Note: the PDK is modified. The flow below ran on IHP SG13G2 with a modified .lib file, in which the cells' delays, pin capacitances and power were randomly rescaled. The results are therefore not those of the original IHP SG13G2. The other PDK files (.lef, .gds, wire RC) are unchanged.

[src/rtl/mux_nx1_rr.sv]
// mux_nx1_rr: N-to-1 round-robin lane merge with per-lane FIFOs and a registered valid/ready output.
// Optional build macro SKIP_EMPTY_LANE_EN selects work-conserving lane search instead of strict order.
`default_nettype none

module mux_nx1_rr #(
   parameter int NUM_LANES  = 4,
   parameter int DATA_W     = 8,
   parameter int FIFO_DEPTH = 4
) (
   input  logic                           clk,
   input  logic                           reset,
   input  logic [NUM_LANES*DATA_W-1:0]    in_data,
   input  logic [NUM_LANES-1:0]           in_valid,
   output logic [NUM_LANES-1:0]           in_ready,
   output logic [DATA_W-1:0]              out_data,
   output logic                           out_valid,
   output logic [$clog2(NUM_LANES)-1:0]   out_lane,
   input  logic                           out_ready
);

   localparam int SEL_W = $clog2(NUM_LANES);
   localparam int PTR_W = $clog2(FIFO_DEPTH);
   localparam int CNT_W = $clog2(FIFO_DEPTH + 1);

   logic [NUM_LANES-1:0]              push;
   logic [NUM_LANES-1:0]              pop;
   logic [NUM_LANES-1:0]              nonempty;
   logic [NUM_LANES-1:0][DATA_W-1:0]  head_w;

   logic [SEL_W-1:0]   sel_q, sel_d;
   logic [SEL_W-1:0]   load_lane;
   logic               load;
   logic               out_free;

   logic [DATA_W-1:0]  out_data_q;
   logic [SEL_W-1:0]   out_lane_q;
   logic               out_valid_q;

   for (genvar k = 0; k < NUM_LANES; k++) begin : g_lane
      logic [DATA_W-1:0] mem_q [FIFO_DEPTH];
      logic [PTR_W-1:0]  wr_ptr_q;
      logic [PTR_W-1:0]  rd_ptr_q;
      logic [CNT_W-1:0]  cnt_q;

      // Ready depends on occupancy only, never on a same-cycle pop.
      assign in_ready[k] = (cnt_q != CNT_W'(FIFO_DEPTH));
      assign nonempty[k] = (cnt_q != '0);
      assign push[k]     = in_valid[k] & in_ready[k];
      assign pop[k]      = load & (load_lane == SEL_W'(k));
      assign head_w[k]   = mem_q[rd_ptr_q];

      always_ff @(posedge clk) begin
         if (reset) begin
            wr_ptr_q <= '0;
            rd_ptr_q <= '0;
            cnt_q    <= '0;
         end else begin
            if (push[k]) wr_ptr_q <= wr_ptr_q + 1'b1;
            if (pop[k])  rd_ptr_q <= rd_ptr_q + 1'b1;
            case ({push[k], pop[k]})
               2'b10:   cnt_q <= cnt_q + 1'b1;
               2'b01:   cnt_q <= cnt_q - 1'b1;
               default: cnt_q <= cnt_q;
            endcase
         end
      end

      always_ff @(posedge clk) begin
         if (push[k]) mem_q[wr_ptr_q] <= in_data[k*DATA_W +: DATA_W];
      end
   end

   assign out_free = ~out_valid_q | out_ready;

`ifdef SKIP_EMPTY_LANE_EN
   logic             found;
   logic [SEL_W:0]   scan_sum;
   logic [SEL_W-1:0] scan_idx;

   // Rotating priority search starting at sel; first non-empty lane wins.
   always_comb begin
      load_lane = sel_q;
      found     = 1'b0;
      scan_sum  = '0;
      scan_idx  = '0;
      for (int i = 0; i < NUM_LANES; i++) begin
         scan_sum = {1'b0, sel_q} + (SEL_W+1)'(i);
         if (scan_sum >= (SEL_W+1)'(NUM_LANES)) scan_sum = scan_sum - (SEL_W+1)'(NUM_LANES);
         scan_idx = scan_sum[SEL_W-1:0];
         if (!found && nonempty[scan_idx]) begin
            found     = 1'b1;
            load_lane = scan_idx;
         end
      end
      load = out_free & found;
   end
`else
   always_comb begin
      load_lane = sel_q;
      load      = out_free & nonempty[sel_q];
   end
`endif

   always_comb begin
      sel_d = sel_q;
      if (load) sel_d = (load_lane == SEL_W'(NUM_LANES - 1)) ? '0 : load_lane + 1'b1;
   end

   always_ff @(posedge clk) begin
      if (reset) begin
         sel_q       <= '0;
         out_data_q  <= '0;
         out_lane_q  <= '0;
         out_valid_q <= 1'b0;
      end else begin
         sel_q <= sel_d;
         if (load) begin
            out_data_q  <= head_w[load_lane];
            out_lane_q  <= load_lane;
            out_valid_q <= 1'b1;
         end else if (out_ready) begin
            out_valid_q <= 1'b0;
         end
      end
   end

   assign out_data  = out_data_q;
   assign out_lane  = out_lane_q;
   assign out_valid = out_valid_q;

endmodule

`default_nettype wire

[config.mk]
export PLATFORM = ihp-sg13g2
export DESIGN_NAME = mux_nx1_rr
export DESIGN_NICKNAME = d
export VERILOG_FILES = /design/src/rtl/mux_nx1_rr.sv
export SDC_FILE = /design/constraint.sdc
export NUM_CORES = 1
export LEC_CHECK = 0
export BUFFER_PORTS_ARGS = -buffer_cell sg13g2_buf_4
export CORE_ASPECT_RATIO = 1.25
export CORE_MARGIN = 20
export CORE_UTILIZATION = 55
export CTS_CLUSTER_DIAMETER = 100
export DETAILED_ROUTE_END_ITERATION = 10
export LIB_FILES = /design/modified/sg13g2_stdcell_typ_1p20V_25C.lib
export MAX_ROUTING_LAYER = Metal4
export PLACE_DENSITY = 0.76
export SLEW_MARGIN = 25
export SYNTH_ARGS = -nofsm -noshare
export SYNTH_HDL_FRONTEND = slang
export SYNTH_SLANG_ARGS = --single-unit
[constraint.sdc]
create_clock -name clk -period 3.2 [get_ports clk]
set_clock_uncertainty 0.2 [all_clocks]
set_input_delay 0.16 -clock clk [delete_from_list [all_inputs] [get_ports clk]]
set_output_delay 0.16 -clock clk [all_outputs]
set_load 0.02 [all_outputs]
[ihp-sg13g2_excerpts/config.mk]
# Excerpt of ihp-sg13g2/config.mk
# The design's config.mk overrides what is set with ?=.
export DONT_USE_CELLS += \
sg13g2_lgcp_1 \
sg13g2_sighold \
sg13g2_slgcp_1 \
sg13g2_dfrbp_2
export IO_PLACER_V ?= Metal2
export IO_PLACER_H ?= Metal3
export MIN_ROUTING_LAYER    ?= Metal2
export MAX_ROUTING_LAYER    ?= Metal5
[ihp-sg13g2_excerpts/tech.lef]
# Excerpt of ihp-sg13g2/lef/sg13g2_tech.lef
LAYER Metal2
  TYPE ROUTING ;
  DIRECTION VERTICAL ;
  PITCH 0.48 ;
  WIDTH 0.20 ;
END Metal2
LAYER Metal3
  TYPE ROUTING ;
  DIRECTION HORIZONTAL ;
  PITCH 0.42 ;
  WIDTH 0.20 ;
END Metal3
LAYER Metal4
  TYPE ROUTING ;
  DIRECTION VERTICAL ;
  PITCH 0.48 ;
  WIDTH 0.20 ;
END Metal4
LAYER Metal5
  TYPE ROUTING ;
  DIRECTION HORIZONTAL ;
  PITCH 0.42 ;
  WIDTH 0.20 ;
END Metal5
# Excerpt of ihp-sg13g2/lef/sg13g2_stdcell.lef
SITE CoreSite
  CLASS CORE ;
  SIZE 0.48 BY 3.78 ;
END CoreSite
[ihp-sg13g2_excerpts/setRC.tcl]
# Excerpt of ihp-sg13g2/setRC.tcl
# Resistance in kohm and capacitance in pF, per um of wire. Final timing uses extracted values instead.
set_layer_rc -layer Metal2 -resistance 2.53519E-03 -capacitance 1.69121E-04
set_layer_rc -layer Metal3 -resistance 1.54329E-03 -capacitance 1.82832E-04
set_layer_rc -layer Metal4 -resistance 6.31424E-04 -capacitance 1.66454E-04
set_layer_rc -layer Metal5 -resistance 6.84051E-04 -capacitance 8.57431E-05
set_wire_rc -signal -resistance 2.07259E-03 -capacitance 1.73072E-04
set_wire_rc -clock -resistance 2.48603E-03 -capacitance 1.44812E-04
[ihp-sg13g2_excerpts/modified/cells.lib]
/* Modified .lib (not the original IHP SG13G2 values) */
/* Excerpt of the modified library that the flow read. It holds, for a selection of cell families,
   the type with the most total area after synthesis of run 1. Some cells of the worst setup path
   after synthesis of run 1 are included. Some of that path's arcs have their delay table, with only
   the index points near the path's slews and loads. The other tables are samples, cut to their
   first index points. Everything else is left out. */
/* /design/modified/sg13g2_stdcell_typ_1p20V_25C.lib (modified) */
library (sg13g2_stdcell_typ_1p20V_25C) {
  delay_model : table_lookup;
  capacitive_load_unit (1,pf);
  leakage_power_unit : "1pW";
  time_unit : "1ns";
  voltage_unit : "1V";
  input_threshold_pct_fall : 50;
  input_threshold_pct_rise : 50;
  nom_voltage : 1.2;
  output_threshold_pct_fall : 50;
  output_threshold_pct_rise : 50;
  slew_lower_threshold_pct_fall : 20;
  slew_lower_threshold_pct_rise : 20;
  slew_upper_threshold_pct_fall : 80;
  slew_upper_threshold_pct_rise : 80;
  power_lut_template (POWER_7x7ds1) {
    variable_1 : input_transition_time;
    variable_2 : total_output_net_capacitance;
  }
  lu_table_template (TIMING_DELAY_7x7ds1) {
    variable_1 : input_net_transition;
    variable_2 : total_output_net_capacitance;
  }
  power_lut_template (passive_POWER_7x1ds1) {
    variable_1 : input_transition_time;
  }
  cell (sg13g2_a21oi_2) {
    area : 14.5152;
    cell_leakage_power : 176.288;
    pin (Y) {
      direction : "output";
      function : "!((A1*A2)+B1)";
      max_capacitance : 0.6;
      timing () {
        related_pin : "A1";
        timing_sense : negative_unate;
        timing_type : combinational;
        cell_rise (TIMING_DELAY_7x7ds1) {
          index_1 ("0.0186, 0.0966");
          index_2 ("0.001, 0.0468, 0.078");
          values ( \
            "0.0307362, 0.128534, 0.193681", \
            "0.0484545, 0.151843, 0.217321" \
          );
        }
      }
    }
    pin (A1) {
      direction : "input";
      capacitance : 0.00627808;
    }
    pin (A2) {
      direction : "input";
      capacitance : 0.0065667;
    }
    pin (B1) {
      direction : "input";
      capacitance : 0.00609132;
    }
  }
  cell (sg13g2_and3_1) {
    area : 12.7008;
    cell_leakage_power : 196.527;
    pin (X) {
      direction : "output";
      function : "(A*B*C)";
      max_capacitance : 0.3;
    }
    pin (A) {
      direction : "input";
      capacitance : 0.00271322;
    }
    pin (B) {
      direction : "input";
      capacitance : 0.00269042;
    }
    pin (C) {
      direction : "input";
      capacitance : 0.00269905;
    }
  }
  cell (sg13g2_and3_2) {
    area : 12.7008;
    pin (X) {
      direction : "output";
      function : "(A*B*C)";
      max_capacitance : 0.6;
      timing () {
        related_pin : "C";
        timing_sense : positive_unate;
        timing_type : combinational;
        cell_fall (TIMING_DELAY_7x7ds1) {
          index_1 ("0.0186, 0.0966");
          index_2 ("0.001, 0.0468");
          values ( \
            "0.0778704, 0.141548", \
            "0.116721, 0.181098" \
          );
        }
      }
    }
    pin (A) {
      direction : "input";
      capacitance : 0.00273327;
    }
    pin (B) {
      direction : "input";
      capacitance : 0.00270064;
    }
    pin (C) {
      direction : "input";
      capacitance : 0.00270479;
    }
  }
  cell (sg13g2_buf_1) {
    area : 7.2576;
    cell_leakage_power : 143.412;
    pin (X) {
      direction : "output";
      function : "A";
      max_capacitance : 0.3;
    }
    pin (A) {
      direction : "input";
      capacitance : 0.00248973;
    }
  }
  cell (sg13g2_buf_2) {
    area : 9.072;
    pin (X) {
      direction : "output";
      function : "A";
      max_capacitance : 0.6;
      timing () {
        related_pin : "A";
        timing_sense : positive_unate;
        timing_type : combinational;
        cell_fall (TIMING_DELAY_7x7ds1) {
          index_1 ("0.0186, 0.0966, 0.174");
          index_2 ("0.001, 0.0468, 0.078");
          values ( \
            "0.0445648, 0.0894746, 0.115125", \
            "0.07105, 0.116909, 0.142622", \
            "0.0884629, 0.135712, 0.161537" \
          );
        }
      }
    }
    pin (A) {
      direction : "input";
      capacitance : 0.00288119;
    }
  }
  cell (sg13g2_dfrbpq_1) {
    area : 48.9888;
    cell_leakage_power : 678.986;
    pin (Q) {
      direction : "output";
      function : "IQ";
      max_capacitance : 0.3;
      timing () {
        related_pin : "CLK";
        timing_sense : non_unate;
        timing_type : rising_edge;
        cell_rise (TIMING_DELAY_7x7ds1) {
          index_1 ("0.0186, 0.0966");
          index_2 ("0.001, 0.0234, 0.039");
          values ( \
            "0.115671, 0.163951, 0.196005", \
            "0.143473, 0.192179, 0.224319" \
          );
        }
      }
    }
    pin (CLK) {
      direction : "input";
      capacitance : 0.0034621;
      internal_power () {
        rise_power (passive_POWER_7x1ds1) {
          index_1 ("0.0186, 0.0966, 0.174");
          values ( \
            "0.0218727, 0.0211078, 0.0211601" \
          );
        }
      }
    }
    pin (D) {
      direction : "input";
      capacitance : 0.00177452;
    }
    pin (RESET_B) {
      direction : "input";
      capacitance : 0.00635832;
    }
    ff (IQ,IQN) {
      clear : "RESET_B'";
      clocked_on : "CLK";
      next_state : "D";
    }
  }
  cell (sg13g2_inv_1) {
    area : 5.4432;
    cell_leakage_power : 79.384;
    pin (Y) {
      direction : "output";
      function : "!(A)";
      max_capacitance : 0.3;
      timing () {
        related_pin : "A";
        timing_sense : negative_unate;
        timing_type : combinational;
        cell_rise (TIMING_DELAY_7x7ds1) {
          index_1 ("0.0186, 0.0966");
          index_2 ("0.001, 0.0234, 0.039");
          values ( \
            "0.0115162, 0.0475423, 0.0717567", \
            "0.0223067, 0.0713322, 0.0965115" \
          );
        }
      }
    }
    pin (A) {
      direction : "input";
      capacitance : 0.00392841;
    }
  }
  cell (sg13g2_mux2_1) {
    area : 18.144;
    cell_leakage_power : 298.07;
    pin (X) {
      direction : "output";
      function : "(!S*A0)+(S*A1)";
      max_capacitance : 0.3;
      timing () {
        related_pin : "A0";
        timing_sense : positive_unate;
        timing_type : combinational;
        cell_rise (TIMING_DELAY_7x7ds1) {
          index_1 ("0.0186, 0.0966");
          index_2 ("0.001, 0.0234");
          values ( \
            "0.0528785, 0.100146", \
            "0.0766482, 0.124138" \
          );
        }
      }
      internal_power () {
        related_pin : "S";
        rise_power (POWER_7x7ds1) {
          index_1 ("0.0186, 0.0966");
          index_2 ("0.001, 0.0234, 0.039");
          values ( \
            "0.0141598, 0.0147535, 0.0147964", \
            "0.0140173, 0.0145809, 0.014672" \
          );
        }
      }
    }
    pin (A0) {
      direction : "input";
      capacitance : 0.00364252;
    }
    pin (A1) {
      direction : "input";
      capacitance : 0.00377884;
    }
    pin (S) {
      direction : "input";
      capacitance : 0.00661591;
    }
  }
  cell (sg13g2_nand2_1) {
    area : 7.2576;
    cell_leakage_power : 113.744;
    pin (Y) {
      direction : "output";
      function : "!(A*B)";
      max_capacitance : 0.3;
    }
    pin (A) {
      direction : "input";
      capacitance : 0.00308795;
    }
    pin (B) {
      direction : "input";
      capacitance : 0.00318659;
    }
  }
  cell (sg13g2_nand3b_1) {
    area : 12.7008;
    pin (Y) {
      direction : "output";
      function : "!(!A_N*B*C)";
      max_capacitance : 0.3;
      timing () {
        related_pin : "C";
        timing_sense : negative_unate;
        timing_type : combinational;
        cell_fall (TIMING_DELAY_7x7ds1) {
          index_1 ("0.0186, 0.0966");
          index_2 ("0.001, 0.0234, 0.039");
          values ( \
            "0.0584277, 0.190422, 0.28084", \
            "0.082665, 0.220142, 0.311046" \
          );
        }
      }
    }
    pin (A_N) {
      direction : "input";
      capacitance : 0.00237814;
    }
    pin (B) {
      direction : "input";
      capacitance : 0.00318121;
    }
    pin (C) {
      direction : "input";
      capacitance : 0.00319913;
    }
  }
  cell (sg13g2_nor2_1) {
    area : 7.2576;
    cell_leakage_power : 72.9727;
    pin (Y) {
      direction : "output";
      function : "!(A+B)";
      max_capacitance : 0.3;
      internal_power () {
        related_pin : "B";
        rise_power (POWER_7x7ds1) {
          index_1 ("0.0186, 0.0966");
          index_2 ("0.001, 0.0234, 0.039");
          values ( \
            "0.00330643, 0.00392486, 0.00392857", \
            "0.00318295, 0.00354993, 0.00360251" \
          );
        }
      }
    }
    pin (A) {
      direction : "input";
      capacitance : 0.00413532;
    }
    pin (B) {
      direction : "input";
      capacitance : 0.00396992;
    }
  }
  cell (sg13g2_nor2b_2) {
    area : 12.7008;
    pin (Y) {
      direction : "output";
      function : "!(A+!B_N)";
      max_capacitance : 0.6;
      timing () {
        related_pin : "B_N";
        timing_sense : positive_unate;
        timing_type : combinational;
        cell_rise (TIMING_DELAY_7x7ds1) {
          index_1 ("0.0186, 0.0966, 0.174");
          index_2 ("0.001, 0.0468");
          values ( \
            "0.0659881, 0.179745", \
            "0.0979306, 0.211787", \
            "0.119137, 0.233659" \
          );
        }
      }
    }
    pin (A) {
      direction : "input";
      capacitance : 0.00771344;
    }
    pin (B_N) {
      direction : "input";
      capacitance : 0.00364544;
    }
  }
  cell (sg13g2_o21ai_1) {
    area : 9.072;
    cell_leakage_power : 134.238;
    pin (Y) {
      direction : "output";
      function : "!((A1+A2)*B1)";
      max_capacitance : 0.3;
      timing () {
        related_pin : "A1";
        timing_sense : negative_unate;
        timing_type : combinational;
        cell_rise (TIMING_DELAY_7x7ds1) {
          index_1 ("0.0186, 0.0966, 0.174");
          index_2 ("0.001, 0.0234, 0.039");
          values ( \
            "0.0481259, 0.161011, 0.238308", \
            "0.0686508, 0.184343, 0.261844", \
            "0.0819965, 0.204311, 0.282095" \
          );
        }
      }
    }
    pin (A1) {
      direction : "input";
      capacitance : 0.00451788;
    }
    pin (A2) {
      direction : "input";
      capacitance : 0.0044764;
    }
    pin (B1) {
      direction : "input";
      capacitance : 0.0043009;
    }
  }
  cell (sg13g2_or2_1) {
    area : 9.072;
    cell_leakage_power : 137.874;
    pin (X) {
      direction : "output";
      function : "(A+B)";
      max_capacitance : 0.3;
      timing () {
        related_pin : "A";
        timing_sense : positive_unate;
        timing_type : combinational;
        cell_rise (TIMING_DELAY_7x7ds1) {
          index_1 ("0.0186, 0.0966");
          index_2 ("0.001, 0.0234");
          values ( \
            "0.0349474, 0.0758514", \
            "0.0579888, 0.0992174" \
          );
        }
      }
    }
    pin (A) {
      direction : "input";
      capacitance : 0.00301187;
    }
    pin (B) {
      direction : "input";
      capacitance : 0.00280249;
    }
  }
  cell (sg13g2_tiehi) {
    area : 7.2576;
    cell_leakage_power : 51.0982;
    pin (L_HI) {
      direction : "output";
      function : "1";
    }
  }
  cell (sg13g2_xnor2_1) {
    area : 14.5152;
    cell_leakage_power : 206.453;
    pin (Y) {
      direction : "output";
      function : "!(A^B)";
      max_capacitance : 0.3;
      timing () {
        related_pin : "A";
        timing_sense : non_unate;
        timing_type : combinational;
        cell_rise (TIMING_DELAY_7x7ds1) {
          index_1 ("0.0186, 0.0966");
          index_2 ("0.001, 0.0234, 0.039");
          values ( \
            "0.055484, 0.190143, 0.281874", \
            "0.0835766, 0.222955, 0.315057" \
          );
        }
      }
    }
    pin (A) {
      direction : "input";
      capacitance : 0.00685858;
    }
    pin (B) {
      direction : "input";
      capacitance : 0.00620774;
    }
  }
}
The following results are with the modified .lib, not the original.
# Word-level counts from Yosys, hierarchy flattened
# Memories as Yosys holds them, arrays and structs flattened. A register that Yosys moved wholly into a read port is not among the register bits.
# Cells that the tools add are included.
[word_totals] input_bits=39 mem_count=4 wordCells=101 out_inout_bits=15 ramBits=128 register_bits=41
[classes] eq_ne=15 bitwise=11 order_cmp=1 muxes=27 n_reduce_logical=10 n_addsub=17
[mem_list] memory="g_lane[0].mem_q" words=4 word_bits=8 rd=1 rd_clocked_by_memory_dff=1 wr=1 line="40" source="logic [DATA_W-1:0] mem_q [FIFO_DEPTH];"
[mem_list] memory="g_lane[1].mem_q" words=4 word_bits=8 rd=1 rd_clocked_by_memory_dff=1 wr=1 line="40"
[mem_list] memory="g_lane[2].mem_q" words=4 word_bits=8 rd=1 rd_clocked_by_memory_dff=1 wr=1 line="40"
[mem_list] memory="g_lane[3].mem_q" words=4 word_bits=8 rd=1 rd_clocked_by_memory_dff=1 wr=1 line="40"
[op_table] operator="3-bit case mux with 2 select lines" n=4
[op_table] operator="2-bit by 1-bit adder with 2-bit output, second input constant" n=9
[op_table] operator="2-bit two-way mux" n=9
[op_table] operator="8-bit binary-select mux with 2-bit select" n=1
[op_table] operator="3-bit by 1-bit adder with 3-bit output, second input constant" n=4
[op_table] operator="2-bit == test, second input constant" n=6
[op_table] operator="3-bit != test, second input constant" n=4
[op_table] operator="3-bit nonzero test" n=4
[op_table] operator="3-bit by 1-bit subtractor with 3-bit output, second input constant" n=4
[op_table] operator="1-bit two-way mux" n=11
[op_table] operator="2-bit by 1-bit == test with 1-bit output, second input constant" n=5
[op_table] operator="2-bit nonzero test" n=5
[op_table] operator="1-bit bitwise AND" n=9
[op_table] operator="8-bit two-way mux" n=1
[op_table] operator="2-bit by 3-bit less-than comparator with 1-bit output, second input constant" n=1
[op_table] operator="1-bit binary-select mux with 2-bit select" n=1
[op_table] operator="2-bit logical NOT" n=1
[op_table] operator="1-bit inverter" n=1
[op_table] operator="1-bit OR" n=1

# Depth between registers and ports, before layout
# Gate-level depths: netlist of run 1.
[depth] word_depth=7 mapped_depth=9 depth_no_buf=5

# Worst setup path before layout of run 1
# No wires, ideal clock.
[synth_path] kind="register to register" startpoint="reg sel_q[0], in the netlist load_lane[0]" endpoint="reg g_lane[1].cnt_q[2]" n_path_buf=3 setup_time_ps=100 period_less_slack_ps=1094 required_ps=2900 setup_slack_ps=2106 path_stages_with_launch=9 arrival_time_ps=794 path_cell_list="dfrbpq_1 -> buf_16 -> nor2b_2 -> buf_8 -> nand3b_1 -> buf_2 -> and3_2 -> and3_1 -> nor4_1"
[synth_via] elab_chain_len=6 elab_cells_between_ends=9 cone_classes="3 x eq/ne; 3 x mux; 2 x bitwise; 1 x reduce/logical"
[synth_rtl] item="start, declared" line="30" source="logic [SEL_W-1:0] sel_q, sel_d;"
[synth_rtl] item="start signal, assigned" line="116" source="sel_q <= sel_d;"
[synth_rtl] item="1-bit binary-select mux with 2-bit select" line="100" source="load = out_free & nonempty[sel_q];"
[synth_rtl] item="1-bit two-way mux (not written as such)" line="100"
[synth_rtl] item="1-bit bitwise AND" line="100"
[synth_rtl] item="1-bit bitwise AND (*)" line="49" source="assign pop[k] = load & (load_lane == SEL_W'(k));"
[synth_rtl] item="2-bit by 1-bit == test with 1-bit output or 2-bit == test (tied branches)" line="60" source="case ({push[k], pop[k]})"
[synth_rtl] item="3-bit case mux with 2 select lines or 2-bit nonzero test (tied branches)"
[synth_rtl] item="end signal, assigned" line="61" source="2'b10: cnt_q <= cnt_q + 1'b1;"
[synth_rtl] item="end signal, assigned" line="62" source="2'b01: cnt_q <= cnt_q - 1'b1;"
[synth_rtl] item="end signal, assigned" line="63" source="default: cnt_q <= cnt_q;"
[synth_rtl] item="end, declared" line="43" source="logic [CNT_W-1:0] cnt_q;"
# Mark *: on every way between the ends. The rest lies on a longest branch, timed or not. The select of a mux whose other input is x is not followed.
# A chain may end at the register's enable or synchronous reset.

# Worst setup path after layout of run 1
[layout_path] startpoint="reg sel_q[0], in the netlist load_lane[0]" endpoint="reg out_data_q[5], in the netlist out_data[5]"
[layout_via] elab_chain_len=3 elab_cells_between_ends=5 cone_classes="4 x mux; 1 x bitwise"
[layout_rtl] item="1-bit binary-select mux with 2-bit select" line="100"
[layout_rtl] item="1-bit two-way mux (not written as such)" line="100"
[layout_rtl] item="1-bit bitwise AND" line="100"
[layout_rtl] item="end signal, assigned" line="118" source="out_data_q <= head_w[load_lane];"
[layout_rtl] item="end, declared" line="35" source="logic [DATA_W-1:0] out_data_q;"
# Several ways; a longest one is shown, not always the timed one. The select of a mux whose other input is x is not followed.

# The excerpt's cells in the synthesized netlist of run 1
[synth_cells_by_type] cell_type="dfrbpq_1" n=177 total_area_um2=8671.0
[synth_cells_by_type] cell_type="mux2_1" n=130 total_area_um2=2358.7
[synth_cells_by_type] cell_type="nor2_1" n=31 total_area_um2=225.0
[synth_cells_by_type] cell_type="xnor2_1" n=14 total_area_um2=203.2
[synth_cells_by_type] cell_type="a21oi_2" n=13 total_area_um2=188.7
[synth_cells_by_type] cell_type="buf_1" n=22 total_area_um2=159.7
[synth_cells_by_type] cell_type="nand2_1" n=22 total_area_um2=159.7
[synth_cells_by_type] cell_type="nand3b_1" n=9 total_area_um2=114.3
[synth_cells_by_type] cell_type="buf_2" n=10 total_area_um2=90.7
[synth_cells_by_type] cell_type="inv_1" n=12 total_area_um2=65.3
[synth_cells_by_type] cell_type="o21ai_1" n=5 total_area_um2=45.4
[synth_cells_by_type] cell_type="or2_1" n=5 total_area_um2=45.4
[synth_cells_by_type] cell_type="and3_1" n=2 total_area_um2=25.4
[synth_cells_by_type] cell_type="nor2b_2" n=2 total_area_um2=25.4
[synth_cells_by_type] cell_type="and3_2" n=1 total_area_um2=12.7
[synth_cells_by_type] cell_type="tiehi" n=1 total_area_um2=7.3
[synth_cells_by_type] cell_type="types not in the excerpt (25)" n=144 total_area_um2=2650.2
[synth_cells_by_type] cell_type="total" n=600 total_area_um2=15048.0

# Slew, load and delay along the worst setup path after synthesis of run 1
# No wires, ideal clock.
[synth_path_start] kind="register to register" launch_clk_at_ns=0.0000
[synth_path_arcs] cell_type="dfrbpq_1" arc="CLK->Q" edge_in_out="rise->rise" in_slew_ns=0.0000 fanout=2 load_cap_pF=0.0219 cell_delay_ns=0.1539
[synth_path_arcs] cell_type="buf_16" arc="A->X" edge_in_out="rise->rise" in_slew_ns=0.0720 fanout=10 load_cap_pF=0.0501 cell_delay_ns=0.0668
[synth_path_arcs] cell_type="nor2b_2" arc="B_N->Y" edge_in_out="rise->rise" in_slew_ns=0.0209 fanout=1 load_cap_pF=0.0096 cell_delay_ns=0.0883
[synth_path_arcs] cell_type="buf_8" arc="A->X" edge_in_out="rise->rise" in_slew_ns=0.0488 fanout=10 load_cap_pF=0.0333 cell_delay_ns=0.0608
[synth_path_arcs] cell_type="nand3b_1" arc="C->Y" edge_in_out="rise->fall" in_slew_ns=0.0228 fanout=1 load_cap_pF=0.0028 cell_delay_ns=0.0706
[synth_path_arcs] cell_type="buf_2" arc="A->X" edge_in_out="fall->fall" in_slew_ns=0.0548 fanout=5 load_cap_pF=0.0216 cell_delay_ns=0.0773
[synth_path_arcs] cell_type="and3_2" arc="C->X" edge_in_out="fall->fall" in_slew_ns=0.0339 fanout=4 load_cap_pF=0.0139 cell_delay_ns=0.1035
[synth_path_arcs] cell_type="and3_1" arc="C->X" edge_in_out="fall->fall" in_slew_ns=0.0367 fanout=1 load_cap_pF=0.0040 cell_delay_ns=0.0817
[synth_path_arcs] cell_type="nor4_1" arc="C->Y" edge_in_out="fall->rise" in_slew_ns=0.0245 fanout=1 load_cap_pF=0.0018 cell_delay_ns=0.0912
[synth_path_end] arrival_time_ns=0.7940 required_ns=2.9002 setup_slack_ns=2.1062

The following results are with the modified .lib, not the original.
==> flow_summary.json, run 1 <==
{
  "setup_viol": 0,
  "cp_common_cell": "buf_1",
  "finalCritPeriodShare": 0.496,
  "clock_latency_ps": 270,
  "die_w_um": 188,
  "ff2ff_path_depth": 8,
  "row_count": 48,
  "startpoint_type": "flip-flop",
  "ys_warn_count": 1,
  "area_growth_pct": 25.6,
  "grt_max_degree": 17,
  "final.min_clock_period_ps": 1590,
  "path_cells": "buf_1 > nor2b_2 > a22oi_1 > nand4_1 > buf_1 > buf_1 > a21o_1 > a21oi_2",
  "cts-htree-levels": 5,
  "cts-buffers-inserted": 49,
  "initialDrtViolationCount": 254,
  "finalPower_mw": 13.1,
  "wl_mm": 24.9,
  "layout_setup_ws_ps": 1610,
  "status": "complete, but fails checks",
  "hpwl_mm": 18.1,
  "viasPerCell": 5.72,
  "dieArea_mm2": 0.0423,
  "wl_per_cell_um": 27.4,
  "gp_congestion": 0.625,
  "instances_no_fill": 909,
  "cp-end-kind": "flip-flop",
  "ff_latch_area_mm2": 0.00867,
  "synth_seq_area_share": 0.576,
  "setup_tns_ps": 0,
  "cellLeakagePower_nw": 664,
  "ios": 54,
  "firstDrtPassIters": 4,
  "synth_top_area_share": 0.576,
  "drv_fanout": 1,
  "multi_input_area_mm2": 0.00575,
  "core_area_mm2": 0.0267,
  "synth_top_cell_by_area": "dfrbpq_1",
  "holdWs_ps": 27.1,
  "track_usage": 0.111,
  "worstHoldPathCells": 1,
  "synth-seq-cells": 177,
  "cp_max_fo": 8,
  "rsz0062_at_grt": "false",
  "drc": 0,
  "grt_antenna_before_repair": 0,
  "critPathMaxStageDelay_ps": 350,
  "syn-cell-area_mm2": 0.0150,
  "place_ws_ps": 1620,
  "cts_root_buf": "buf_8",
  "required_ps": 3170,
  "antenna_cells": 0,
  "failed_checks": "max-fanout violations",
  "arrival_ps": 1560,
  "cts_tree": "built",
  "grt-ovfl-total": 0,
  "ant_nets": 0,
  "n_fill_cell": 1075,
  "grt_pass1_wl_mm": 39.4,
  "slew_headroom": 0.671,
  "min_path_type": "flip-flop to flip-flop",
  "drive_above_1_share": 0.151,
  "fmax_mhz": 630,
  "synth.most_common_cell": "dfrbpq_1",
  "worstMarginPinSlew_ps": 825,
  "cts.repair.resized": 0,
  "synth.distinct_cells": 41,
  "maxSlewViolCount": 0,
  "io_buffers": 53,
  "initial_core_util": 0.563,
  "clk_path_buf_depth": 3,
  "vias": 5196,
  "die_h_um": 225,
  "syn_inst": 600,
  "tap_cells": 0,
  "cts_sinks": 177,
  "p_per_area_mw_per_mm2": 692,
  "hold_viol": 0,
  "cpMaxStageDelayCell": "nand4_1",
  "clk_pin_slew_worst_paths_ps": 20,
  "grt_pass1_vias": 5707,
  "cap_violations": 0,
  "post-place-cells": 806,
  "layout.nets": 935,
  "synthFlopType": "dfrbpq_1",
  "synthTopCellsByCount": "177 x dfrbpq_1, 130 x mux2_1, 32 x mux4_1",
  "ir_worst_vdd_v": 0.0164,
  "yosys-top-cells-area": "dfrbpq_1 58%, mux2_1 16%, mux4_1 8.1%, nor2_1 1.5%, xnor2_1 1.4%",
  "syn_avg_cell_area_um2": 25.1,
  "critical_path_class": "flip-flop to flip-flop"
}
[layer usage]
| metal | track usage | share of wire | wire, um |
|---|---|---|---|
| Metal2 | 0.221 | 0.60 | 14800 |
| Metal5 | - | 0 | 0 |
| Metal3 | 0.112 | 0.39 | 9750 |
| Metal4 | 0 | 0.011 | 286 |
[power by group]
group | total [mW] | switching, mW | internal (mW)
logic | 1.63 | 0.529 | 1.10
registers | 7.86 | 0.329 | 7.54
clock network | 3.58 | 0.805 | 2.78
[layout make-up]
class,instances,area share
clock inverters,15,0.00432
flip-flops and latches,177,0.459
clock buffers,49,0.0796
repair buffers,112,0.0821
inverters,12,0.00345
multi-input cells,367,0.304
tie cells,177,0.0679
[worst paths after layout]
path,start,end,slack (ps)
min,g_lane[2].mem_q[1][1],g_lane[2].mem_q[1][1],30
max,load_lane[0],out_data[5],1610
max reg2reg,load_lane[0],out_data[5],1610
min reg2reg,g_lane[2].mem_q[1][1],g_lane[2].mem_q[1][1],30
[logic make-up after synthesis]
| kind of cell | Yosys count | synth area share |
|---|---|---|
| other | 1 | 0.000482 |
| XOR/XNOR | 19 | 0.0183 |
| buffers and inverters | 55 | 0.0414 |
| AO/OA/AOI/OAI | 64 | 0.0492 |
| AND/OR/NAND/NOR | 122 | 0.0767 |
| multiplexers | 162 | 0.238 |
| flip-flops | 177 | 0.576 |
[through the flow]
step	area (um^2)	utilization
after floorplan	16300	-
after global routing	18900	0.707
final	18900	0.707
after global placement	16700	0.624
after CTS	18900	0.707
after detailed placement	16700	0.624
[registers in the layout, summed over array words and instances, names as in the netlist, named ones only]
| signal | count |
|---|---|
| g_lane.wr_ptr_q | 8 |
| g_lane.mem_q | 128 |
| out_valid | 1 |
| out_data | 8 |
| load_lane | 2 |
| g_lane.cnt_q | 12 |
| g_lane.rd_ptr_q | 8 |
| out_lane | 2 |
[critical path: cells and delay by family, from the launching register on]
family | cells | cell delay, ps
AND/OR/NAND/NOR | 2 | 440
buffers and inverters | 3 | 420
AO/OA/AOI/OAI | 3 | 250
flip-flops | 1 | 180
[placed cells by master (no fill, tap or decap), drive strengths merged]
master / netlist / final
tiehi: 1 / 177
mux4: 32 / 32
nor2b: 5 / 5
nand2: 32 / 32
nand3: 10 / 10
mux2: 130 / 130
nand3b: 9 / 9
o21ai: 5 / 5
and2: 1 / 1
xnor2: 14 / 14
a221oi: 4 / 4
nand4: 1 / 1
inv: 12 / 27
nor4: 4 / 4
and4: 2 / 2
a22oi: 17 / 17
a21oi: 28 / 28
nand2b: 6 / 6
buf: 42 / 122
nor2: 33 / 33
a21o: 10 / 10
dlygate4sd3: 0 / 39
dfrbpq: 177 / 177
or2: 5 / 5
or4: 1 / 1
xor2: 5 / 5
nor3: 9 / 9
or3: 1 / 1
and3: 3 / 3
[repair_timing]
action                                 4_1_cts  5_1_grt
hold buffers                                39        0
endpoints found under the hold margin      147        0
setup buffers                                0        0
Note: power is estimated with default switching activity, not from simulation.
==> run 2: changes to the inputs <==
--- a/config.mk
+++ b/config.mk
@@ -8,12 +8,12 @@
 export BUFFER_PORTS_ARGS = -buffer_cell sg13g2_buf_4
 export CORE_ASPECT_RATIO = 1.25
 export CORE_MARGIN = 20
-export CORE_UTILIZATION = 55
+export CORE_UTILIZATION = 54
 export CTS_CLUSTER_DIAMETER = 100
 export DETAILED_ROUTE_END_ITERATION = 10
 export LIB_FILES = /design/modified/sg13g2_stdcell_typ_1p20V_25C.lib
 export MAX_ROUTING_LAYER = Metal4
-export PLACE_DENSITY = 0.76
+export PLACE_DENSITY = 0.78
 export SLEW_MARGIN = 25
 export SYNTH_ARGS = -nofsm -noshare
 export SYNTH_HDL_FRONTEND = slang
==> constraint.sdc (replaced) <==
create_clock -name clk -period 1.45 [get_ports clk]
set_clock_uncertainty 0.2 [all_clocks]
set_input_delay 0.0725 -clock clk [delete_from_list [all_inputs] [get_ports clk]]
set_output_delay 0.0725 -clock clk [all_outputs]
set_load 0.02 [all_outputs]
The following results are with the modified .lib, not the original.
==> run 2 against run 1 <==
  * The flow still finishes with violations (max-fanout violations)
  * Highest routed layer unchanged
  * Cell area up 3.1%
  * Clock-buffer cell count stayed put
  * Sequential share of layout area shrank 1.4 points
  * Sequential cell count unchanged
==> flow_summary.json, run 2 (synthesized netlist as in run 1, its figures left out) <==
{
  "status": "complete, but fails checks",
  "failed_checks": "max-fanout violations",
  "post-place-cells": 822,
  "viasPerCell": 5.66,
  "grt_pass1_wl_mm": 41.4,
  "die_h_um": 227,
  "cts-htree-levels": 5,
  "critPathMaxStageDelay_ps": 280,
  "place_ws_ps": 106,
  "power_frac_seq": 0.595,
  "worstHoldEndpoint": "g_lane[0].mem_q[3][6]",
  "clk_path_buf_depth": 3,
  "vias": 5387,
  "core_area_mm2": 0.0270,
  "cp_max_fo": 8,
  "firstDrtPassIters": 5,
  "finalCritPeriodShare": 0.938,
  "rsz0062_at_grt": "false",
  "hpwl_mm": 18.7,
  "p_switching_mw": 3.75,
  "path_cells": "buf_1 > nand2b_1 > a221oi_1 > nand2_1 > xor2_1 > nor2_1",
  "maxSlewViolCount": 0,
  "area_growth_pct": 29.5,
  "dr_wl_metal4_um": 462,
  "ant_nets": 0,
  "wl_metal2_mm": 16.2,
  "critical_path_class": "flip-flop to flip-flop",
  "grt_pass1_vias": 5898,
  "layout.nets": 978,
  "r2r_slack_ps": 90,
  "final_cell_mix": "177 x dfrbpq_1, 177 x tiehi, 130 x mux2_1, 66 x dlygate4sd3_1, 53 x buf_4",
  "setup_tns_ps": 0,
  "startpoint_type": "flip-flop",
  "cts_root_buf": "buf_8",
  "rr_endpoint": "g_lane[2].rd_ptr_q[1]",
  "ir_worst_vdd_v": 0.0152,
  "io_buffers": 53,
  "route.metal3.wl_mm": 10.0,
  "row_count": 48,
  "wl_mm": 26.6,
  "r2r-start": "load_lane[1]",
  "swShare": 0.129,
  "worstHoldPathCells": 3,
  "largest_register_ffs": 128,
  "ff2ff_path_depth": 6,
  "antenna_cells": 0,
  "wl_per_cell_um": 28.0,
  "final.min_clock_period_ps": 1360,
  "drive_above_1_share": 0.155,
  "final_area_mm2": 0.0195,
  "reg.largest.list": "g_lane.mem_q (128), g_lane.cnt_q (12)",
  "setup.worst_path.start": "load_lane[1]",
  "largest_register": "g_lane.mem_q",
  "cts_sinks": 177,
  "setup_viol": 0,
  "tap_cells": 0,
  "dpl_cell_area_mm2": 0.0168,
  "die_w_um": 189,
  "grt_max_degree": 17,
  "cts_tree": "built",
  "cap_violations": 0,
  "min_path_type": "primary input to flip-flop",
  "arrival_ps": 1340,
  "fmax_mhz": 735,
  "p_per_area_mw_per_mm2": 1490,
  "dieArea_mm2": 0.0429,
  "min-delay-start": "in_data[6]",
  "grt_antenna_before_repair": 0,
  "clkPwrFrac": 0.273,
  "power_frac_comb": 0.132,
  "track_usage": 0.117,
  "p_int_mw": 25.3,
  "gp_congestion": 0.597,
  "ios": 54,
  "layout_setup_ws_ps": 89.3,
  "initialDrtViolationCount": 312,
  "cp-end-kind": "flip-flop",
  "clock_latency_ps": 270,
  "slew_headroom": 0.753,
  "cpMaxStageDelayCell": "a221oi_1",
  "required_ps": 1430,
  "hold_viol": 0,
  "drv_fanout": 1,
  "clk_pin_slew_worst_paths_ps": 20,
  "worstMarginPinSlew_ps": 618,
  "drc": 0,
  "grt-ovfl-total": 0,
  "cellLeakagePower_nw": 666,
  "crit_family": "simple AND/OR/NAND/NOR gates",
  "initial_core_util": 0.557,
  "instances_no_fill": 952,
  "crit_buf_inv": 1,
  "cts-buffers-inserted": 49
}
## run 2: cell types whose count changed in the layout (fill, tap and decap cells not counted)
| cell | previous run | this run |
|---|---|---|
| buf_2 | 0 | 11 |
| dlygate4sd3_1 | 39 | 66 |
| buf_1 | 20 | 25 |
## run 2: metrics by stage
stage	util	hold WS (ps)	power [mW]
floorplan	-	-36.9	20.3
global placement	0.623	-10.4	20.8
detailed placement	0.623	-11.4	21.0
CTS	0.714	0.200	29.1
global route	0.722	4.32	29.7
finish	0.722	23.3	29.1
## run 2: worst register-to-register path, delay by kind of cell (launching register included)
kind / cells / stage delay, ps
and+or+nand+nor: 3 / 310
AOI/OAI and AO/OA: 1 / 280
DFF: 1 / 190
buffers and inverters: 1 / 140
xor gates and xnor gates: 1 / 140
## run 2: area by class of cell
class                   count  area (um^2)
inverters                  12         65.3
fillers                  1042         7520
flip-flops and latches    177         8670
clock buffers              49         1500
clock inverters            15         81.6
repair buffers            155         2130
multi-input cells         367         5750
tie cells                 177         1280
## run 2: worst max path at each step
stage,to,slack (ps),cells after the start
detailed placement,g_lane[2].mem_q[2][6],110,4
floorplan,g_lane[1].cnt_q[2],360,8
global placement,out_data[7],170,7
global route,g_lane[1].cnt_q[2],20,5
finish,g_lane[2].rd_ptr_q[1],90,6
CTS,flip-flop,120,6
## run 2: metal layers
layer / global-route usage / up-vias / part of all wire
Metal1: - / 2858 / -
Metal2: 0.236 / 2436 / 0.61
Metal3: 0.116 / 93 / 0.38
Metal4: 0 / 0 / 0.017
Metal5: - / - / 0
## run 2: power by group through the flow
stage	Clock, mW	Sequential, mW	Combinational [mW]
global route	8.22	17.4	4.08
finish	7.94	17.3	3.85
CTS	7.98	17.3	3.81
global placement	0	17.3	3.51
detailed placement	0	17.4	3.61
floorplan	0	17.2	3.15
## run 2: timing repair
item                      in CTS  in global routing
setup buffers                  0                  0
hold endpoints to repair     164                 33
gates resized for setup        0                  0
hold buffers                  53                 13
==> run 3: changes to the inputs <==
--- a/config.mk
+++ b/config.mk
@@ -14,6 +14,7 @@
 export LIB_FILES = /design/modified/sg13g2_stdcell_typ_1p20V_25C.lib
 export MAX_ROUTING_LAYER = Metal4
 export PLACE_DENSITY = 0.78
+export RECOVER_POWER = 50
 export SLEW_MARGIN = 25
 export SYNTH_ARGS = -nofsm -noshare
 export SYNTH_HDL_FRONTEND = slang
The following results are with the modified .lib, not the original.
==> run 3 against run 2 <==
  * The run still ends with max-fanout violations unresolved
  * Setup slack lost 4.0 ps
  * Combinational power decreased by 4%
  * Sequential share of layout area up 0.32 points
  * Global-route usage unchanged
  * Cell count unchanged
  * Clock power about the same
  * Power down 0.59%
  * Clock-buffer cell count is the same
==> flow_summary.json, run 3 (synthesized netlist as in run 1, its figures left out) <==
{
  "grt_pass1_wl_mm": 41.4,
  "cp-end-kind": "flip-flop",
  "reg.largest.list": "g_lane.mem_q (128), g_lane.cnt_q (12)",
  "ir_worst_vdd_v": 0.0152,
  "drive_above_1_share": 0.130,
  "instances_no_fill": 952,
  "cellLeakagePower_nw": 667,
  "final_cell_mix": "177 x dfrbpq_1, 177 x tiehi, 130 x mux2_1, 66 x dlygate4sd3_1, 45 x buf_1",
  "dieArea_mm2": 0.0429,
  "setup_viol": 0,
  "cts_sinks": 177,
  "r2r_slack_ps": 90,
  "viasPerCell": 5.62,
  "failed_checks": "max-fanout violations",
  "startpoint_type": "flip-flop",
  "track_usage": 0.117,
  "gp_congestion": 0.597,
  "min_path_type": "flip-flop to flip-flop",
  "n_fill_cell": 1063,
  "finalPower_mw": 28.9,
  "wl_mm": 26.7,
  "io_buffers": 53,
  "grt_max_degree": 17,
  "cp_max_fo": 8,
  "p_per_area_mw_per_mm2": 1490,
  "row_count": 48,
  "hold_viol": 0,
  "ff2ff_path_depth": 7,
  "final.min_clock_period_ps": 1360,
  "tap_cells": 0,
  "cts_setup_buffers": 0,
  "cts_tree": "built",
  "layout.nets": 978,
  "initial_core_util": 0.557,
  "final_area_mm2": 0.0193,
  "die_h_um": 227,
  "antenna_cells": 0,
  "post-place-cells": 822,
  "place_ws_ps": 106,
  "setup_tns_ps": 0,
  "wl_per_cell_um": 28.0,
  "initialDrtViolationCount": 301,
  "worstMarginPinSlew_ps": 618,
  "status": "complete, but fails checks",
  "holdBufCountCts": 53,
  "slew_headroom": 0.753,
  "r2r-start": "g_lane[0].cnt_q[0]",
  "required_ps": 1430,
  "final_util": 0.716,
  "hpwl_mm": 18.7,
  "firstDrtPassIters": 4,
  "grt_pass1_vias": 5898,
  "core_area_mm2": 0.0270,
  "rsz0062_at_grt": "false",
  "area_growth_pct": 28.5,
  "min-delay-start": "out_lane[1]",
  "ant_nets": 0,
  "drv_fanout": 1,
  "holdWs_ps": 22.0,
  "dpl_cell_area_mm2": 0.0168,
  "cap_violations": 0,
  "clock_latency_ps": 270,
  "clk_pin_slew_worst_paths_ps": 20,
  "maxSlewViolCount": 0,
  "die_w_um": 189,
  "cts-buffers-inserted": 49,
  "cts-htree-levels": 5,
  "grt_antenna_before_repair": 0,
  "ios": 54,
  "largest_register_ffs": 128,
  "rr_endpoint": "out_data[1]",
  "layout_setup_ws_ps": 85.4,
  "fmax_mhz": 733,
  "drc": 0,
  "cts_root_buf": "buf_8",
  "worstHoldPathCells": 2,
  "arrival_ps": 1340,
  "clk_path_buf_depth": 3,
  "vias": 5352,
  "grt-ovfl-total": 0,
  "cts.repair.resized": 0,
  "worstHoldEndpoint": "out_lane[1]",
  "finalCritPeriodShare": 0.941,
  "critical_path_class": "flip-flop to flip-flop",
  "largest_register": "g_lane.mem_q"
}
==> run 3: layout make-up <==
type / count / area [um^2] / share of cell area
Clock inverter: 15 / 81.6 / 0.00422
Multi-Input combinational cell: 367 / 5720 / 0.296
Clock buffer: 49 / 1500 / 0.0778
Inverter: 12 / 65.3 / 0.00338
Tie cell: 177 / 1280 / 0.0664
Timing Repair Buffer: 155 / 2020 / 0.104
Sequential cell: 177 / 8670 / 0.448
==> run 3: how the worst max path moves through the flow <==
stage,from,slack (ps),endpoint
after global placement,g_lane[0].cnt_q[0],170,out_data[7]
after global routing,load_lane[0],20,g_lane[1].cnt_q[2]
final,g_lane[0].cnt_q[0],90,out_data[1]
after detailed placement,g_lane[2].cnt_q[0],110,g_lane[2].mem_q[2][6]
after CTS,load_lane[1],120,flip-flop
after floorplan,load_lane[0],360,g_lane[1].cnt_q[2]
==> run 3: per-layer routing <==
metal | vias up | routed length, um | part of all wire | global-route usage
Metal1 | 2861 | - | - | -
Metal2 | 2425 | 16300 | 0.61 | 0.236
Metal3 | 66 | 10100 | 0.38 | 0.116
Metal4 | 0 | 339 | 0.013 | 0
Metal5 | - | 0 | 0 | -
==> run 3: where the power goes <==
group	total (mW)	internal (mW)	switching (mW)
registers	17.3	16.6	0.648
clock network	7.95	6.13	1.81
logic	3.68	2.40	1.28
total	28.9	25.2	3.74
==> run 3: worst max-delay path: stages, from the launching register on <==
cell and delay (ps):
dfrbpq_1 130, buf_1 120, nor3_1 110, a22oi_1 100
nand4_1 310, buf_1 150, a21o_1 100, a21oi_2 40
